### src/rtl/task_2_input.sv
// Ingress buffer for the task 2 core: collects one fixed-size packet from the
// task manager into a FWFT FIFO, checks its framing, then streams it to the core.
module task_2_input #(
   parameter logic [11:0] PKT_SIZE_IN_BYTES = 12'd64,
   parameter int unsigned FIFO_DEPTH        = 64,
   parameter int unsigned ADDR_W            = 6
) (
   input  logic        i_clk,
   input  logic        i_rst,
   input  logic [7:0]  i_tmanager_data,
   input  logic        i_tmanager_valid,
   input  logic        i_tmanager_last,
   output logic        o_ttask_ready,
   output logic [7:0]  o_data,
   output logic        o_data_valid,
   output logic        o_input_last,
   input  logic        i_core_ready,
   output logic        o_busy,
   output logic        o_pkt_error,
   output logic [11:0] o_byte_count
);

   // Handshakes: a manager byte moves on i_tmanager_valid && o_ttask_ready,
   // a core byte moves on o_data_valid && i_core_ready; both sampled at posedge.
   typedef enum logic [2:0] {
      ST_IDLE    = 3'd0,
      ST_RECEIVE = 3'd1,
      ST_DRAIN   = 3'd2,
      ST_ERROR   = 3'd3,
      ST_FLUSH   = 3'd4
   } state_e;

   state_e            state_q;
   logic [7:0]        mem_q [FIFO_DEPTH];
   logic [ADDR_W-1:0] wr_ptr_q;
   logic [ADDR_W-1:0] rd_ptr_q;
   logic [ADDR_W:0]   occ_q;
   logic [11:0]       byte_cnt_q;
   logic              pkt_err_q;

   logic              ready_int;
   logic              accept;
   logic              wr_en;
   logic              drain_valid;
   logic              drain_last;
   logic              xfer;
   logic              size_hit;
   logic [11:0]       byte_cnt_d;

   assign ready_int   = (state_q == ST_IDLE) || (state_q == ST_RECEIVE) ||
                        (state_q == ST_ERROR);
   assign accept      = i_tmanager_valid && ready_int;
   assign wr_en       = accept && ((state_q == ST_IDLE) || (state_q == ST_RECEIVE));
   assign drain_valid = (state_q == ST_DRAIN) && (occ_q != '0);
   assign drain_last  = drain_valid && (occ_q == (ADDR_W+1)'(1));
   assign xfer        = drain_valid && i_core_ready;

   // Count after this accept; the first byte of a packet always counts as 1.
   assign byte_cnt_d  = (state_q == ST_IDLE) ? 12'd1 : byte_cnt_q + 12'd1;
   assign size_hit    = (byte_cnt_d == PKT_SIZE_IN_BYTES);

   always_ff @(posedge i_clk) begin
      if (!i_rst && wr_en) begin
         mem_q[wr_ptr_q] <= i_tmanager_data;
      end
   end

   always_ff @(posedge i_clk) begin
      if (i_rst) begin
         state_q    <= ST_IDLE;
         wr_ptr_q   <= '0;
         rd_ptr_q   <= '0;
         occ_q      <= '0;
         byte_cnt_q <= '0;
         pkt_err_q  <= 1'b0;
      end else begin
         case (state_q)
            ST_IDLE, ST_RECEIVE: begin
               if (accept) begin
                  wr_ptr_q   <= wr_ptr_q + ADDR_W'(1);
                  occ_q      <= occ_q + (ADDR_W+1)'(1);
                  byte_cnt_q <= byte_cnt_d;
                  if (state_q == ST_IDLE) begin
                     pkt_err_q <= 1'b0;
                  end
                  // A packet still open at the full size is long: trap it before it can overflow.
                  if (i_tmanager_last && size_hit) begin
                     state_q <= ST_DRAIN;
                  end else if (i_tmanager_last) begin
                     pkt_err_q <= 1'b1;
                     state_q   <= ST_FLUSH;
                  end else if (size_hit) begin
                     pkt_err_q <= 1'b1;
                     state_q   <= ST_ERROR;
                  end else begin
                     state_q <= ST_RECEIVE;
                  end
               end
            end
            ST_ERROR: begin
               if (accept && i_tmanager_last) begin
                  state_q <= ST_FLUSH;
               end
            end
            ST_FLUSH: begin
               wr_ptr_q   <= '0;
               rd_ptr_q   <= '0;
               occ_q      <= '0;
               byte_cnt_q <= '0;
               state_q    <= ST_IDLE;
            end
            ST_DRAIN: begin
               if (xfer) begin
                  rd_ptr_q <= rd_ptr_q + ADDR_W'(1);
                  occ_q    <= occ_q - (ADDR_W+1)'(1);
                  if (drain_last) begin
                     byte_cnt_q <= '0;
                     state_q    <= ST_IDLE;
                  end
               end
            end
            default: state_q <= ST_IDLE;
         endcase
      end
   end

   // Every output is forced low while reset is asserted.
   assign o_ttask_ready = !i_rst && ready_int;
   assign o_data        = i_rst ? 8'h00 : mem_q[rd_ptr_q];
   assign o_data_valid  = !i_rst && drain_valid;
   assign o_input_last  = !i_rst && drain_last;
   assign o_busy        = !i_rst && ((state_q == ST_RECEIVE) || (state_q == ST_DRAIN) ||
                                     (state_q == ST_ERROR));
   assign o_pkt_error   = !i_rst && pkt_err_q;
   assign o_byte_count  = i_rst ? 12'd0 : byte_cnt_q;

endmodule

### config.mk
export PLATFORM = ihp-sg13g2
export DESIGN_NAME = task_2_input
export DESIGN_NICKNAME = d
export VERILOG_FILES = /design/src/rtl/task_2_input.sv
export SDC_FILE = /design/constraint.sdc
export NUM_CORES = 1
export LEC_CHECK = 0
export BUFFER_PORTS_ARGS = -buffer_cell sg13g2_buf_2
export CORE_MARGIN = 20
export CORE_UTILIZATION = 45
export CTS_CLUSTER_SIZE = 8
export DETAILED_ROUTE_END_ITERATION = 6
export GPL_ROUTABILITY_DRIVEN = 1
export PLACE_DENSITY = 0.67
export SLEW_MARGIN = 20
export SYNTH_ARGS = -nofsm -noshare
export SYNTH_HDL_FRONTEND = slang
export SYNTH_SLANG_ARGS = --single-unit
### constraint.sdc
create_clock -name i_clk -period 2.05 [get_ports i_clk]
set_input_delay 0.41 -clock i_clk [delete_from_list [all_inputs] [get_ports i_clk]]
set_output_delay 0.41 -clock i_clk [all_outputs]
set_load 0.03 [all_outputs]
### ihp-sg13g2_excerpts/config.mk
# Excerpt of ihp-sg13g2/config.mk
# The design's config.mk overrides what is set with ?=.
export DONT_USE_CELLS += \
sg13g2_lgcp_1 \
sg13g2_sighold \
sg13g2_slgcp_1 \
sg13g2_dfrbp_2
export IO_PLACER_V ?= Metal2
export IO_PLACER_H ?= Metal3
export CORE_MARGIN ?= 17.5
export PLACE_DENSITY ?= 0.65
export MIN_ROUTING_LAYER    ?= Metal2
export MAX_ROUTING_LAYER    ?= Metal5
### ihp-sg13g2_excerpts/tech.lef
# Excerpt of ihp-sg13g2/lef/sg13g2_tech.lef
LAYER Metal1
  TYPE ROUTING ;
  DIRECTION HORIZONTAL ;
  PITCH 0.42 ;
  WIDTH 0.16 ;
END Metal1
LAYER Metal2
  TYPE ROUTING ;
  DIRECTION VERTICAL ;
  PITCH 0.48 ;
  WIDTH 0.20 ;
END Metal2
LAYER Metal3
  TYPE ROUTING ;
  DIRECTION HORIZONTAL ;
  PITCH 0.42 ;
  WIDTH 0.20 ;
END Metal3
LAYER Metal4
  TYPE ROUTING ;
  DIRECTION VERTICAL ;
  PITCH 0.48 ;
  WIDTH 0.20 ;
END Metal4
LAYER Metal5
  TYPE ROUTING ;
  DIRECTION HORIZONTAL ;
  PITCH 0.42 ;
  WIDTH 0.20 ;
END Metal5
# Excerpt of ihp-sg13g2/lef/sg13g2_stdcell.lef
SITE CoreSite
  CLASS CORE ;
  SIZE 0.48 BY 3.78 ;
END CoreSite
### ihp-sg13g2_excerpts/setRC.tcl
# Excerpt of ihp-sg13g2/setRC.tcl
# Resistance in kohm and capacitance in pF, per um of wire. Final timing uses extracted values instead.
set_layer_rc -layer Metal2 -resistance 2.53519E-03 -capacitance 1.69121E-04
set_layer_rc -layer Metal3 -resistance 1.54329E-03 -capacitance 1.82832E-04
set_layer_rc -layer Metal4 -resistance 6.31424E-04 -capacitance 1.66454E-04
set_layer_rc -layer Metal5 -resistance 6.84051E-04 -capacitance 8.57431E-05
set_wire_rc -signal -resistance 2.07259E-03 -capacitance 1.73072E-04
set_wire_rc -clock -resistance 2.48603E-03 -capacitance 1.44812E-04
### ihp-sg13g2_excerpts/cells.lib
/* Excerpt of the cell library that the flow read, with its values unchanged. It holds, for a
   selection of cell families, the type with the most total area after synthesis (run 1). Some cells
   of the worst setup path after synthesis (run 1) are included. Some of that path's arcs have their
   delay table, in full. Of an arc's conditions, only those that set its delay on the path are kept.
   Other cells, attributes and tables are omitted. */
/* ihp-sg13g2/lib/sg13g2_stdcell_typ_1p20V_25C.lib */
library (sg13g2_stdcell_typ_1p20V_25C) {
  delay_model : table_lookup;
  capacitive_load_unit (1,pf);
  leakage_power_unit : "1pW";
  time_unit : "1ns";
  voltage_unit : "1V";
  input_threshold_pct_fall : 50;
  input_threshold_pct_rise : 50;
  nom_temperature : 25;
  nom_voltage : 1.2;
  output_threshold_pct_fall : 50;
  output_threshold_pct_rise : 50;
  slew_lower_threshold_pct_fall : 20;
  slew_lower_threshold_pct_rise : 20;
  slew_upper_threshold_pct_fall : 80;
  slew_upper_threshold_pct_rise : 80;
  operating_conditions (sg13g2_stdcell_typ_1p20V_25C) {
    process : 1;
    temperature : 25;
    voltage : 1.2;
  }
  lu_table_template (TIMING_DELAY_7x7ds1) {
    variable_1 : input_net_transition;
    variable_2 : total_output_net_capacitance;
  }
  cell (sg13g2_buf_4) {
    area : 14.5152;
    pin (X) {
      direction : "output";
      function : "A";
      timing () {
        related_pin : "A";
        timing_sense : positive_unate;
        timing_type : combinational;
        cell_rise (TIMING_DELAY_7x7ds1) {
          index_1 ("0.0186, 0.0966, 0.174, 0.3294, 0.6408, 1.263, 2.5074");
          index_2 ("0.001, 0.0936, 0.156, 0.2592, 0.432, 0.72, 1.2");
          values ( \
            "0.0708627, 0.146472, 0.190494, 0.262318, 0.382614, 0.582578, 0.915767", \
            "0.112562, 0.189354, 0.233147, 0.305124, 0.425221, 0.625319, 0.958699", \
            "0.142069, 0.221334, 0.264958, 0.336668, 0.456993, 0.657009, 0.989728", \
            "0.186016, 0.270647, 0.313167, 0.384914, 0.504516, 0.704125, 1.03711", \
            "0.250398, 0.343617, 0.387176, 0.458528, 0.576566, 0.774763, 1.10751", \
            "0.343592, 0.452729, 0.497676, 0.567669, 0.685707, 0.882699, 1.21466", \
            "0.476174, 0.609273, 0.659483, 0.731131, 0.84833, 1.04444, 1.3752" \
          );
        }
      }
    }
    pin (A) {
      direction : "input";
      capacitance : 0.00370215;
    }
  }
  cell (sg13g2_dfrbpq_1) {
    area : 48.9888;
    cell_leakage_power : 510.516;
    pin (Q) {
      direction : "output";
      function : "IQ";
    }
    pin (CLK) {
      direction : "input";
      capacitance : 0.00276968;
    }
    pin (D) {
      direction : "input";
      capacitance : 0.00141962;
    }
    pin (RESET_B) {
      direction : "input";
      capacitance : 0.00508666;
    }
    ff (IQ,IQN) {
      clear : "RESET_B'";
      clocked_on : "CLK";
      next_state : "D";
    }
  }
  cell (sg13g2_mux2_1) {
    area : 18.144;
    cell_leakage_power : 246.339;
    pin (X) {
      direction : "output";
      function : "(!S*A0)+(S*A1)";
      timing () {
        related_pin : "S";
        timing_sense : positive_unate;
        timing_type : combinational;
        when : "(!A0 * A1)";
        cell_rise (TIMING_DELAY_7x7ds1) {
          index_1 ("0.0186, 0.0966, 0.174, 0.3294, 0.6408, 1.263, 2.5074");
          index_2 ("0.001, 0.0234, 0.039, 0.0648, 0.108, 0.18, 0.3");
          values ( \
            "0.0808728, 0.150152, 0.193838, 0.265669, 0.385407, 0.584785, 0.916762", \
            "0.113414, 0.183284, 0.227079, 0.298858, 0.418772, 0.617998, 0.949924", \
            "0.136715, 0.207691, 0.251577, 0.32345, 0.443238, 0.642549, 0.974643", \
            "0.171314, 0.244714, 0.288712, 0.360701, 0.480434, 0.679789, 1.01169", \
            "0.219989, 0.299167, 0.343024, 0.41516, 0.53493, 0.734569, 1.06642", \
            "0.282658, 0.373902, 0.418993, 0.490737, 0.610973, 0.810027, 1.14211", \
            "0.36298, 0.472968, 0.520724, 0.594256, 0.714521, 0.914576, 1.24661" \
          );
        }
      }
    }
    pin (A0) {
      direction : "input";
      capacitance : 0.00278055;
    }
    pin (A1) {
      direction : "input";
      capacitance : 0.00288461;
    }
    pin (S) {
      direction : "input";
      capacitance : 0.00505031;
    }
  }
  cell (sg13g2_nor2_1) {
    area : 7.2576;
    cell_leakage_power : 82.9235;
    pin (Y) {
      direction : "output";
      function : "!(A+B)";
    }
    pin (A) {
      direction : "input";
      capacitance : 0.00304068;
    }
    pin (B) {
      direction : "input";
      capacitance : 0.00291906;
    }
  }
}
# [Use of the excerpt's cells after synthesis (run 1)]
[synth_cells_by_type] lib_cell="dfrbpq_1" n=553 area_um2=27090.8
[synth_cells_by_type] lib_cell="mux2_1" n=544 area_um2=9870.3
[synth_cells_by_type] lib_cell="nor2_1" n=115 area_um2=834.6
[synth_cells_by_type] lib_cell="buf_4" n=50 area_um2=725.8
[synth_cells_by_type] lib_cell="types not in the excerpt (34)" n=682 area_um2=10381.4
[synth_cells_by_type] lib_cell="all cells" n=1944 area_um2=48903.0

# [Cell delays on the worst setup path before layout (run 1)]
# No wires, ideal clock.
[synth_path_start] path_kind="reg-to-output" launch_clk_at_ns=0.0000
[synth_arcs] lib_cell="dfrbpq_1" pins="CLK -> Q" edge_in_out="rise -> rise" input_transition_ns=0.0000 fanout=1 load_cap_pF=0.0023 cell_delay_ns=0.1511
[synth_arcs] lib_cell="buf_1" pins="A -> X" edge_in_out="rise -> rise" input_transition_ns=0.0221 fanout=2 load_cap_pF=0.0065 cell_delay_ns=0.0674
[synth_arcs] lib_cell="buf_4" pins="A -> X" edge_in_out="rise -> rise" input_transition_ns=0.0368 fanout=10 load_cap_pF=0.0890 cell_delay_ns=0.1527
[synth_arcs] lib_cell="buf_8" pins="A -> X" edge_in_out="rise -> rise" input_transition_ns=0.1027 fanout=10 load_cap_pF=0.0705 cell_delay_ns=0.1233
[synth_arcs] lib_cell="buf_4" pins="A -> X" edge_in_out="rise -> rise" input_transition_ns=0.0509 fanout=10 load_cap_pF=0.0615 cell_delay_ns=0.1379
[synth_arcs] lib_cell="buf_4" pins="A -> X" edge_in_out="rise -> rise" input_transition_ns=0.0772 fanout=10 load_cap_pF=0.0363 cell_delay_ns=0.1313
[synth_arcs] lib_cell="mux2_1" pins="S -> X" edge_in_out="rise -> rise" input_transition_ns=0.0544 fanout=1 load_cap_pF=0.0030 cell_delay_ns=0.1022
[synth_arcs] lib_cell="a221oi_1" pins="A2 -> Y" edge_in_out="rise -> fall" input_transition_ns=0.0327 fanout=1 load_cap_pF=0.0030 cell_delay_ns=0.0700
[synth_arcs] lib_cell="a221oi_1" pins="B2 -> Y" edge_in_out="fall -> rise" input_transition_ns=0.0735 fanout=1 load_cap_pF=0.0300 cell_delay_ns=0.3866
[synth_capture] arrival_time_ns=1.3225 required_ns=1.6400 slack_ns=0.3175

==> impl_metrics.csv, run 1 <==
group,metric,value,unit
die,die-area,0.137,sq mm
routing,drtIter0Drc,850,
routing,detail_route.wirelength,95.6,mm
routing,drc,0,
global_route,grt_use_total,9.06,%
timing,max-slew-margin-rel,82.2,%
yosys,syn-cell-area,0.0489,sq mm
clocking,worst_setup_hold_path_clk_slew,30,ps
power_and_ir_drop,power_per_cell_area,442,mW/mm^2
power_and_ir_drop,switching_share,15.0,%
clocking,insertion_delay,330,ps
cells_and_area,drive_gt1_share,11.5,%
cells_and_area,final_common_cell,"sg13g2_tiehi",
cells_and_area,diodes,0,
die,initial_utilization,45.7,%
cells_and_area,most_used_cells_in_the_layout_excluding_fill_and_tap_cells,"sg13g2_tiehi (553), sg13g2_dfrbpq_1 (550), sg13g2_mux2_1 (540), sg13g2_buf_1 (168), sg13g2_mux4_1 (134)",
die,die_y,370,microns
min_path,min_path_type,"flop to flop",
timing,timing.setup.tns,-1300,ps
cells_and_area,fill_cells,5356,
critical_path,reg2regPathDepth,7,
cells_and_area,design.final.nets,2713,
power_and_ir_drop,share_comb_of_total_power,3.2,%
clocking,clock_tree_from_tritoncts,"built",
routing,detailroute.wirelength.metal3,43.2,mm
power_and_ir_drop,net-switching-power,3920,uW
timing,final_min_period_over_clock_period,111,%
timing,max_clock_freq,0.440,GHz
power_and_ir_drop,power.total,26100,uW
routing,routed-wl-metal4,2.24,mm
timing,slew_viol_final,0,
global_route,grt_pass1_wl,142,mm
placed_design,port_buffers,37,
clocking,cts-buffers-inserted,87,
routing,detailroute.via_count,16773,
timing,finalHoldViolCount,0,
timing,number_of_endpoints_failing_setup_at_the_final_stage,8,
routing,metal2Wirelength,50.0,mm
power_and_ir_drop,p_leak,3.43,uW
timing,final_critical_delay_including_setup_and_external_delays,2270,ps
clocking,postCtsHoldBufs,0,
power_and_ir_drop,cellInternalPower,22200,uW
clocking,clock_sink_count,553,
die,core,0.107,sq mm
clocking,root_buffer_cell,"sg13g2_buf_16",
critical_path,worst-endpoint-required,1640,ps
yosys,ys_seq_area_share,55.4,%
die,chipWidth,370,microns
routing,drt-pass1-iter-count,5,
yosys,synth_ff_type,"sg13g2_dfrbpq_1",
timing,setup_repair_after_global_routing_missed_its_margin,"yes",
yosys,synth.yosys.warnings,1,
critical_path,critPathLaunchType,"flop",
die,top_level_ports,38,
routing,avgRoutedWirePerCell,35.3,microns
timing,max_slew.worst_pin.slew,446,ps
power_and_ir_drop,seq_power_share,57.4,%
routing,vias_per_cell,6.19,
critical_path,worst_endpoint_data_arrival_time,1860,ps
global_route,grt_max_degree,17,
outcome,violations,"fanout limit, setup timing",
yosys,ys_types,38,
clocking,ctsHtreeMaxLevel,4,
yosys,syn-mean-instance-area,25.2,sq um
die,well_tap_count,0,
power_and_ir_drop,ir_drop,6.73,mV
timing,fanout_violations,1,
timing,worst_clock_skew,12.6,ps
global_route,antenna_found_initial,0,
run,maxCapViolations,0,
power_and_ir_drop,clkPwrFrac,39.4,%
global_route,number_of_global_route_vias_before_repair,18122,
global_route,grt_overflow_total,0,
placed_design,post-place-ws,-54.4,ps
cells_and_area,synthToLayoutAreaGrowth,20.6,%
critical_path,r2r_setup_slack,350,ps
outcome,outcome,"finished with violations",
die,std_cell_rows,86,
routing,ant_nets,0,
yosys,netlist_instances,1944,
placed_design,gp_congestion,0.475,
critical_path,endpoint_class_of_the_critical_path,"output pin",
clocking,clockBufferDepth,3,
critical_path,path_class,"flop to output pin",
yosys,yosys_register_bits,553,
timing,final.setup.worst_slack,-223,ps
critical_path,worst-path-max-fanout,7,
min_path,min_path_cells,1,
placed_design,half_perimeter_wire_length_after_placement,70.9,mm
[cell families after synthesis]
family | after synthesis | share of synthesized area, %
AND/OR/NAND/NOR | 310 | 5.50
AO/OA/AOI/OAI | 139 | 2.78
XOR/XNOR | 7 | 0.208
other | 1 | 0.0148
multiplexers | 678 | 30.6
buffers and inverters | 256 | 5.48
flip-flops | 553 | 55.4
[synthesized netlist by cell type, types with 17 or more instances]
cell type | count | area share (%)
sg13g2_nor2b_1 | 31 | 0.58
sg13g2_nand2_1 | 32 | 0.47
sg13g2_and2_1 | 17 | 0.32
sg13g2_mux2_1 | 544 | 20
sg13g2_dfrbpq_1 | 553 | 55
sg13g2_nand2b_1 | 29 | 0.54
sg13g2_buf_8 | 17 | 0.82
sg13g2_o21ai_1 | 61 | 1.1
sg13g2_nor2_1 | 115 | 1.7
sg13g2_buf_4 | 50 | 1.5
sg13g2_mux4_1 | 134 | 10
sg13g2_buf_1 | 98 | 1.5
sg13g2_buf_2 | 73 | 1.4
sg13g2_a21oi_1 | 48 | 0.89
[flip-flops by register name (all words and copies together), names as in the netlist, named ones only]
signal	cells
mem_q	512
byte_cnt_q	12
state_q	3
wr_ptr_q	6
occ_q	7
rd_ptr_q	6
pkt_err_q	1
[routing by layer]
layer | GRT usage [%] | share of wire, %
Metal2 | 22.0 | 52
Metal5 | 0.0521 | 0.19
Metal4 | 0.0646 | 2.3
Metal3 | 14.8 | 45
[power groups by stage]
stage / sequential (uW) / combinational, uW / clock (uW)
detailed placement: 15100 / 791 / 0
floorplan: 15100 / 574 / 0
CTS: 15000 / 822 / 10300
global route: 15000 / 922 / 10700
global placement: 15100 / 778 / 0
finish: 15000 / 838 / 10300
[per-stage QoR]
stage | instance area (sq um) | hold WS, ps | util [%] | instances
finish | 59000 | 315 | 55.1 | 2710
floorplan | 52900 | 283 | - | 2496
CTS | 58800 | 279 | 54.9 | 2707
global route | 59000 | 302 | 55.1 | 2710
global placement | 53700 | 306 | 50.2 | 2596
detailed placement | 53700 | 309 | 50.2 | 2596
[critical path: stages, from the launching register on]
cell	delay [ps]
sg13g2_dfrbpq_2	200
sg13g2_buf_16	100
sg13g2_buf_16	90
sg13g2_buf_8	70
sg13g2_mux4_1	180
sg13g2_nand2b_1	70
sg13g2_o21ai_1	120
sg13g2_a22oi_1	130
sg13g2_nand4_1	220
sg13g2_o21ai_1	110
sg13g2_buf_2	140
sg13g2_buf_8	90
[worst paths after layout]
kind                                         startpoint                endpoint
worst max-delay path                               flop               o_data[0]
worst max register to register  state_q[1]$_SDFFE_PP0P_  mem_q[15][4]$_DFFE_PP_
worst min-delay path             mem_q[55][4]$_DFFE_PP_  mem_q[55][4]$_DFFE_PP_
worst min register to register   mem_q[55][4]$_DFFE_PP_  mem_q[55][4]$_DFFE_PP_
[layout make-up]
class                   count  area (sq um)  share of cell area (%)
inverters                  16          90.7                   0.154
multi-input cells        1134         19200                    32.5
clock inverters             1          5.44                 0.00923
flip-flops and latches    553         27100                    46.0
repair buffers            355          4120                    7.00
clock buffers              98          4450                    7.54
tie cells                 553          4010                    6.81
[what timing repair did]
action,4_1_cts,5_1_grt
gates cloned,0,0
setup buffers,13,4
pin swaps,21,11
setup endpoints to repair,8,9
resized for setup,73,16
No activity file was read; power rests on OpenSTA's default activity.
==> inputs of run 2 (changes only) <==
--- a/config.mk
+++ b/config.mk
@@ -6,7 +6,6 @@
 export NUM_CORES = 1
 export LEC_CHECK = 0
 export BUFFER_PORTS_ARGS = -buffer_cell sg13g2_buf_2
-export CORE_MARGIN = 20
 export CORE_UTILIZATION = 45
 export CTS_CLUSTER_SIZE = 8
 export DETAILED_ROUTE_END_ITERATION = 6
==> run 2 against run 1 <==
Against the previous run:
- the flow still finishes with violations (fanout limit, setup timing)
- cell area up 0.38%
- non-clock buffer count unchanged
- clock skew down 1.1 ps
- sequential share of layout area decreased by 0.17 points
- die area is 2.7% lower
==> impl_metrics.csv, run 2 (same netlist as run 1, synthesis figures left out) <==
group,metric,value,unit
outcome,outcome,"finished with violations",
outcome,violations,"fanout limit, setup timing",
die,chipWidth,365,microns
placed_design,dpl-instance-area,0.0535,sq mm
cells_and_area,synthToLayoutAreaGrowth,21.0,%
critical_path,worst_endpoint_data_arrival_time,1920,ps
global_route,antenna_found_initial,0,
routing,metal2Wirelength,48.6,mm
placed_design,port_buffers,37,
timing,max_clock_freq,0.429,GHz
cells_and_area,drive_gt1_share,12.2,%
die,well_tap_count,0,
global_route,number_of_global_route_vias_before_repair,17904,
critical_path,worst-path-max-fanout,8,
cells_and_area,reg_top3,"mem_q x512, byte_cnt_q x12, occ_q x7",
min_path,hold_path.startpoint,"rd_ptr_q[3]$_SDFFE_PP0P_",
die,initial_utilization,45.7,%
critical_path,worst-endpoint-required,1640,ps
power_and_ir_drop,ir_drop,5.76,mV
global_route,grt_pass1_wl,140,mm
cells_and_area,design.final.nets,2713,
routing,drc,0,
clocking,ctsHtreeMaxLevel,4,
min_path,min_path_type,"flop to flop",
routing,avgRoutedWirePerCell,34.7,microns
cells_and_area,diodes,0,
die,std_cell_rows,86,
clocking,clock_sink_count,553,
run,maxCapViolations,0,
critical_path,reg2regPathDepth,8,
cells_and_area,final_common_cell,"sg13g2_tiehi",
power_and_ir_drop,power_per_cell_area,441,mW/mm^2
cells_and_area,number_of_flip_flops_under_the_largest_register_name,512,
timing,worst_clock_skew,11.5,ps
routing,ant_nets,0,
global_route,grt_use_total,9.19,%
critical_path,endpoint_class_of_the_critical_path,"output pin",
die,die_y,365,microns
timing,max_slew.worst_pin.slew,386,ps
critical_path,path_class,"flop to output pin",
cells_and_area,most_used_cells_in_the_layout_excluding_fill_and_tap_cells,"sg13g2_tiehi (553), sg13g2_dfrbpq_1 (549), sg13g2_mux2_1 (540), sg13g2_buf_1 (162), sg13g2_mux4_1 (134)",
cells_and_area,finalCoreUtilization,55.3,%
clocking,clockBufferDepth,3,
timing,slew_viol_final,0,
clocking,cts-buffers-inserted,87,
routing,detailroute.wirelength.metal3,43.4,mm
timing,max-slew-margin-rel,84.6,%
timing,finalHoldViolCount,0,
timing,final_critical_delay_including_setup_and_external_delays,2330,ps
timing,setup_repair_after_global_routing_missed_its_margin,"yes",
placed_design,half_perimeter_wire_length_after_placement,69.1,mm
critical_path,r2r_setup_slack,280,ps
routing,vias_per_cell,6.12,
min_path,min_path_cells,2,
routing,drt-pass1-iter-count,5,
routing,highest_metal_used,"Metal4",
critical_path,critPathLaunchType,"flop",
critical_path,critical_path.reg2reg.endpoint,"mem_q[6][3]$_DFFE_PP_",
timing,fanout_violations,1,
die,die-area,0.133,sq mm
timing,final.setup.worst_slack,-279,ps
routing,detailroute.via_count,16592,
die,top_level_ports,38,
timing,number_of_endpoints_failing_setup_at_the_final_stage,8,
clocking,root_buffer_cell,"sg13g2_buf_16",
clocking,insertion_delay,340,ps
cells_and_area,cell_area_after_layout,0.0592,sq mm
power_and_ir_drop,p_leak,3.42,uW
timing,final_min_period_over_clock_period,114,%
die,core,0.107,sq mm
global_route,grt_overflow_total,0,
global_route,grt_max_degree,17,
placed_design,gp_congestion,0.458,
clocking,worst_setup_hold_path_clk_slew,20,ps
routing,drtIter0Drc,695,
routing,detail_route.wirelength,94.0,mm
critical_path,worst_r2r_start,"state_q[2]$_SDFFE_PP0P_",
routing,routed-wl-metal4,2.06,mm
clocking,clock_tree_from_tritoncts,"built",
cells_and_area,largest_register,"mem_q",
[run 2: cell types whose count changed in the layout (fill, tap and decap cells not counted), moves of 6 or more]
cell | before | now
sg13g2_a21oi_1 | 45 | 38
sg13g2_a21oi_2 | 4 | 11
sg13g2_buf_1 | 168 | 162
sg13g2_buf_16 | 111 | 119
sg13g2_buf_2 | 112 | 118
sg13g2_buf_8 | 44 | 33
[run 2: per-layer routing]
metal | GRT usage [%] | up-vias
Metal4 | 0.247 | 0
Metal1 | - | 8533
Metal2 | 21.5 | 7818
Metal3 | 15.5 | 241
Metal5 | 0 | -
[run 2: timing repair]
action	CTS	global route
pin swaps	29	9
cloned	0	0
endpoints found under the setup margin	8	8
hold buffers	0	0
gates resized for setup	115	10
setup buffers	16	10
[run 2: area by class of cell]
class,instances,area [sq um]
clock inverters,1,5.44
fillers,5350,47900
tie cells,553,4010
repair buffers,355,4280
clock buffers,98,4450
multi-input cells,1134,19200
flip-flops and latches,553,27100
inverters,16,90.7
[run 2: worst max-delay path: stages, from the launching register on]
cell             delay, ps
sg13g2_dfrbpq_2        200
sg13g2_buf_8            90
sg13g2_buf_4           140
sg13g2_buf_1           140
sg13g2_mux4_1          250
sg13g2_mux2_1          170
sg13g2_a221oi_1        170
sg13g2_a221oi_1        190
sg13g2_buf_2           140
sg13g2_buf_8            80
[run 2: worst max path at each step]
| stage | depth (start not counted) | from | to |
|---|---|---|---|
| 3_5_place_dp | 9 | flop | o_data[7] |
| 4_1_cts | 9 | flop | o_data[7] |
| 2_1_floorplan | 8 | flop | o_data[7] |
| 5_1_grt | 10 | flop | o_data[7] |
| 6_report | 9 | flop | o_data[7] |
| 3_3_place_gp | 9 | flop | o_data[7] |
[run 2: power by group]
part / internal [uW] / switching (uW)
logic: 336 / 494
clock network: 6930 / 3340
registers: 14900 / 86.7
total: 22200 / 3920
[run 2: through the flow]
step | hold WS (ps) | setup TNS, ps | total power, uW | setup WS (ps) | std cells
after floorplan | 283 | 0 | 15600 | 317 | 2496
after global placement | 308 | -187 | 15800 | -156 | 2586
after detailed placement | 309 | -202 | 15900 | -137 | 2586
after CTS | 273 | -2340 | 26100 | -385 | 2700
after global routing | 281 | -2830 | 26600 | -413 | 2710
final | 313 | -1710 | 26100 | -279 | 2710
==> inputs of run 3 (changes only) <==
--- a/config.mk
+++ b/config.mk
@@ -6,6 +6,7 @@
 export NUM_CORES = 1
 export LEC_CHECK = 0
 export BUFFER_PORTS_ARGS = -buffer_cell sg13g2_buf_2
+export CORE_ASPECT_RATIO = 0.7
 export CORE_UTILIZATION = 45
 export CTS_CLUSTER_SIZE = 8
 export DETAILED_ROUTE_END_ITERATION = 6
==> run 3 against run 2 <==
Against the previous run:
- the flow still finishes with violations (fanout limit, setup timing)
- die area up 0.27%
- critical path depth increased by 1
- global-route usage increased by 0.064 points
- maximum frequency is 0.37% higher
- utilization shrank 0.39 points
- hold slack got worse by 10 ps
- non-clock buffer count fell by 11
- sequential power about the same
- largest cell class unchanged
- power up 0.19%
- critical endpoint unchanged
==> impl_metrics.csv, run 3 (same netlist as run 1, synthesis figures left out) <==
group,metric,value,unit
cells_and_area,fill_cells,5263,
global_route,antenna_found_initial,1,
die,std_cell_rows,72,
global_route,grt_use_total,9.26,%
global_route,grt_max_degree,17,
cells_and_area,drive_gt1_share,11.7,%
clocking,ctsHtreeMaxLevel,4,
run,maxCapViolations,0,
timing,setup_repair_after_global_routing_missed_its_margin,"yes",
cells_and_area,reg_top3,"mem_q x512, byte_cnt_q x12, occ_q x7",
cells_and_area,largest_register,"mem_q",
power_and_ir_drop,p_leak,3.46,uW
timing,max_slew.worst_pin.slew,422,ps
timing,timing.setup.tns,-1340,ps
clocking,clockBufferDepth,3,
timing,final_critical_delay_including_setup_and_external_delays,2320,ps
outcome,outcome,"finished with violations",
critical_path,crit_path_cell_trace,"buf_8, buf_4, buf_2, o21ai_1, and3_1, nor4_1, a21oi_1, a221oi_1, buf_2, buf_8",
critical_path,cpMaxStageDelayCell,"sg13g2_a221oi_1",
timing,hold_slack,303,ps
clocking,insertion_delay,340,ps
die,core,0.107,sq mm
die,well_tap_count,0,
routing,vias_per_cell,6.13,
power_and_ir_drop,seq_power_share,57.3,%
critical_path,worst-path-max-fanout,8,
critical_path,endpoint_class_of_the_critical_path,"output pin",
routing,detail_route.wirelength,95.7,mm
global_route,grt_pass1_wl,142,mm
critical_path,path_class,"flop to output pin",
clocking,root_buffer_cell,"sg13g2_buf_16",
timing,worst_clock_skew,12.4,ps
clocking,cts-buffers-inserted,87,
timing,number_of_endpoints_failing_setup_at_the_final_stage,8,
placed_design,port_buffers,37,
cells_and_area,cell_area_after_layout,0.0588,sq mm
placed_design,gp_congestion,0.457,
timing,slew_viol_final,0,
clocking,worst_setup_hold_path_clk_slew,20,ps
power_and_ir_drop,cellInternalPower,22200,uW
power_and_ir_drop,net-switching-power,3980,uW
die,die_y,311,microns
die,chipWidth,429,microns
power_and_ir_drop,power_per_cell_area,445,mW/mm^2
critical_path,cp_top_family,"buffers and inverters",
clocking,clock_sink_count,553,
timing,fanout_violations,1,
min_path,min_path_type,"flop to flop",
critical_path,worst-endpoint-required,1640,ps
clocking,clock_tree_from_tritoncts,"built",
critical_path,timing.critical_path.buf_inv,5,
timing,max-slew-margin-rel,83.2,%
power_and_ir_drop,ir_drop,16.1,mV
placed_design,dpl-instance-area,0.0537,sq mm
routing,ant_nets,0,
die,die-area,0.133,sq mm
timing,max_clock_freq,0.431,GHz
cells_and_area,synthToLayoutAreaGrowth,20.2,%
power_and_ir_drop,clkPwrFrac,39.5,%
die,initial_utilization,45.7,%
timing,finalHoldViolCount,0,
cells_and_area,most_used_cells_in_the_layout_excluding_fill_and_tap_cells,"sg13g2_tiehi (553), sg13g2_dfrbpq_1 (550), sg13g2_mux2_1 (540), sg13g2_buf_1 (159), sg13g2_mux4_1 (134)",
power_and_ir_drop,share_comb_of_total_power,3.2,%
cells_and_area,diodes,0,
routing,drtIter0Drc,738,
timing,final.setup.worst_slack,-271,ps
routing,drc,0,
cells_and_area,final_common_cell,"sg13g2_tiehi",
global_route,grt_overflow_total,0,
critical_path,worst_endpoint_data_arrival_time,1910,ps
routing,detailroute.via_count,16545,
routing,avgRoutedWirePerCell,35.5,microns
die,top_level_ports,38,
outcome,violations,"fanout limit, setup timing",
timing,final_min_period_over_clock_period,113,%
global_route,number_of_global_route_vias_before_repair,18114,
power_and_ir_drop,power.total,26100,uW
critical_path,cp_slowest_stage_delay,300,ps
critical_path,critPathLaunchType,"flop",
placed_design,half_perimeter_wire_length_after_placement,71.3,mm
power_and_ir_drop,switching_share,15.2,%
cells_and_area,number_of_flip_flops_under_the_largest_register_name,512,
cells_and_area,design.final.nets,2702,
cells_and_area,finalCoreUtilization,54.9,%
routing,drt-pass1-iter-count,4,
## run 3: cell types whose count changed in the layout (fill, tap and decap cells not counted), sizes merged
cell	before	now
buf	453	442
## run 3: timing repair
| action | in CTS | in global routing |
|---|---|---|
| setup endpoints to repair | 8 | 9 |
| gates resized for setup | 80 | 16 |
| hold buffers | 0 | 0 |
| pin swaps | 20 | 15 |
| cloned | 0 | 0 |
| setup buffers | 10 | 3 |
## run 3: worst paths after layout
kind                            cells after the start                    start                endpoint  slack, ps
worst max-delay path                               10                     flop               o_data[7]       -270
worst min register to register                      2   pkt_err_q$_SDFFE_PP0P_  pkt_err_q$_SDFFE_PP0P_        300
worst max register to register                      6  state_q[1]$_SDFFE_PP0P_   mem_q[7][4]$_DFFE_PP_        250
worst min-delay path                                2   pkt_err_q$_SDFFE_PP0P_  pkt_err_q$_SDFFE_PP0P_        300
## run 3: metrics by stage
stage / cells / worst slack [ps]
2_1_floorplan: 2496 / 317
3_3_place_gp: 2589 / -56.9
3_5_place_dp: 2589 / -38.1
4_1_cts: 2697 / -334
5_1_grt: 2699 / -436
6_report: 2699 / -271
## run 3: area by class of cell
cell class / count / area (sq um) / area share (%)
inverters: 16 / 90.7 / 0.154
multi-input cells: 1134 / 19200 / 32.7
tie cells: 553 / 4010 / 6.83
repair buffers: 344 / 3940 / 6.71
clock buffers: 98 / 4450 / 7.56
flip-flops and latches: 553 / 27100 / 46.1
clock inverters: 1 / 5.44 / 0.00926
## run 3: layer usage
metal | part of all wire [%] | vias to the layer above | global-route usage (%) | routed length, microns
Metal1 | - | 8501 | - | -
Metal2 | 48 | 7814 | 19.8 | 45800
Metal3 | 51 | 228 | 17.2 | 48400
Metal4 | 1.6 | 2 | 0.0967 | 1500
Metal5 | 0.016 | - | 0 | 15
## run 3: power groups by stage
stage / Clock (uW) / Sequential [uW] / Combinational [uW]
after floorplan: 0 / 15100 / 574
after global placement: 0 / 15100 / 769
after detailed placement: 0 / 15100 / 776
after CTS: 10400 / 15000 / 805
after global routing: 10800 / 15000 / 907
final: 10300 / 15000 / 827
## run 3: worst reg2reg max path, stage delays in order (launching register included)
cell	delay [ps]
sg13g2_dfrbpq_1	240
sg13g2_nor2_2	90
sg13g2_and2_1	150
sg13g2_nand4_1	230
sg13g2_or2_1	360
sg13g2_or2_1	390
sg13g2_mux2_1	210
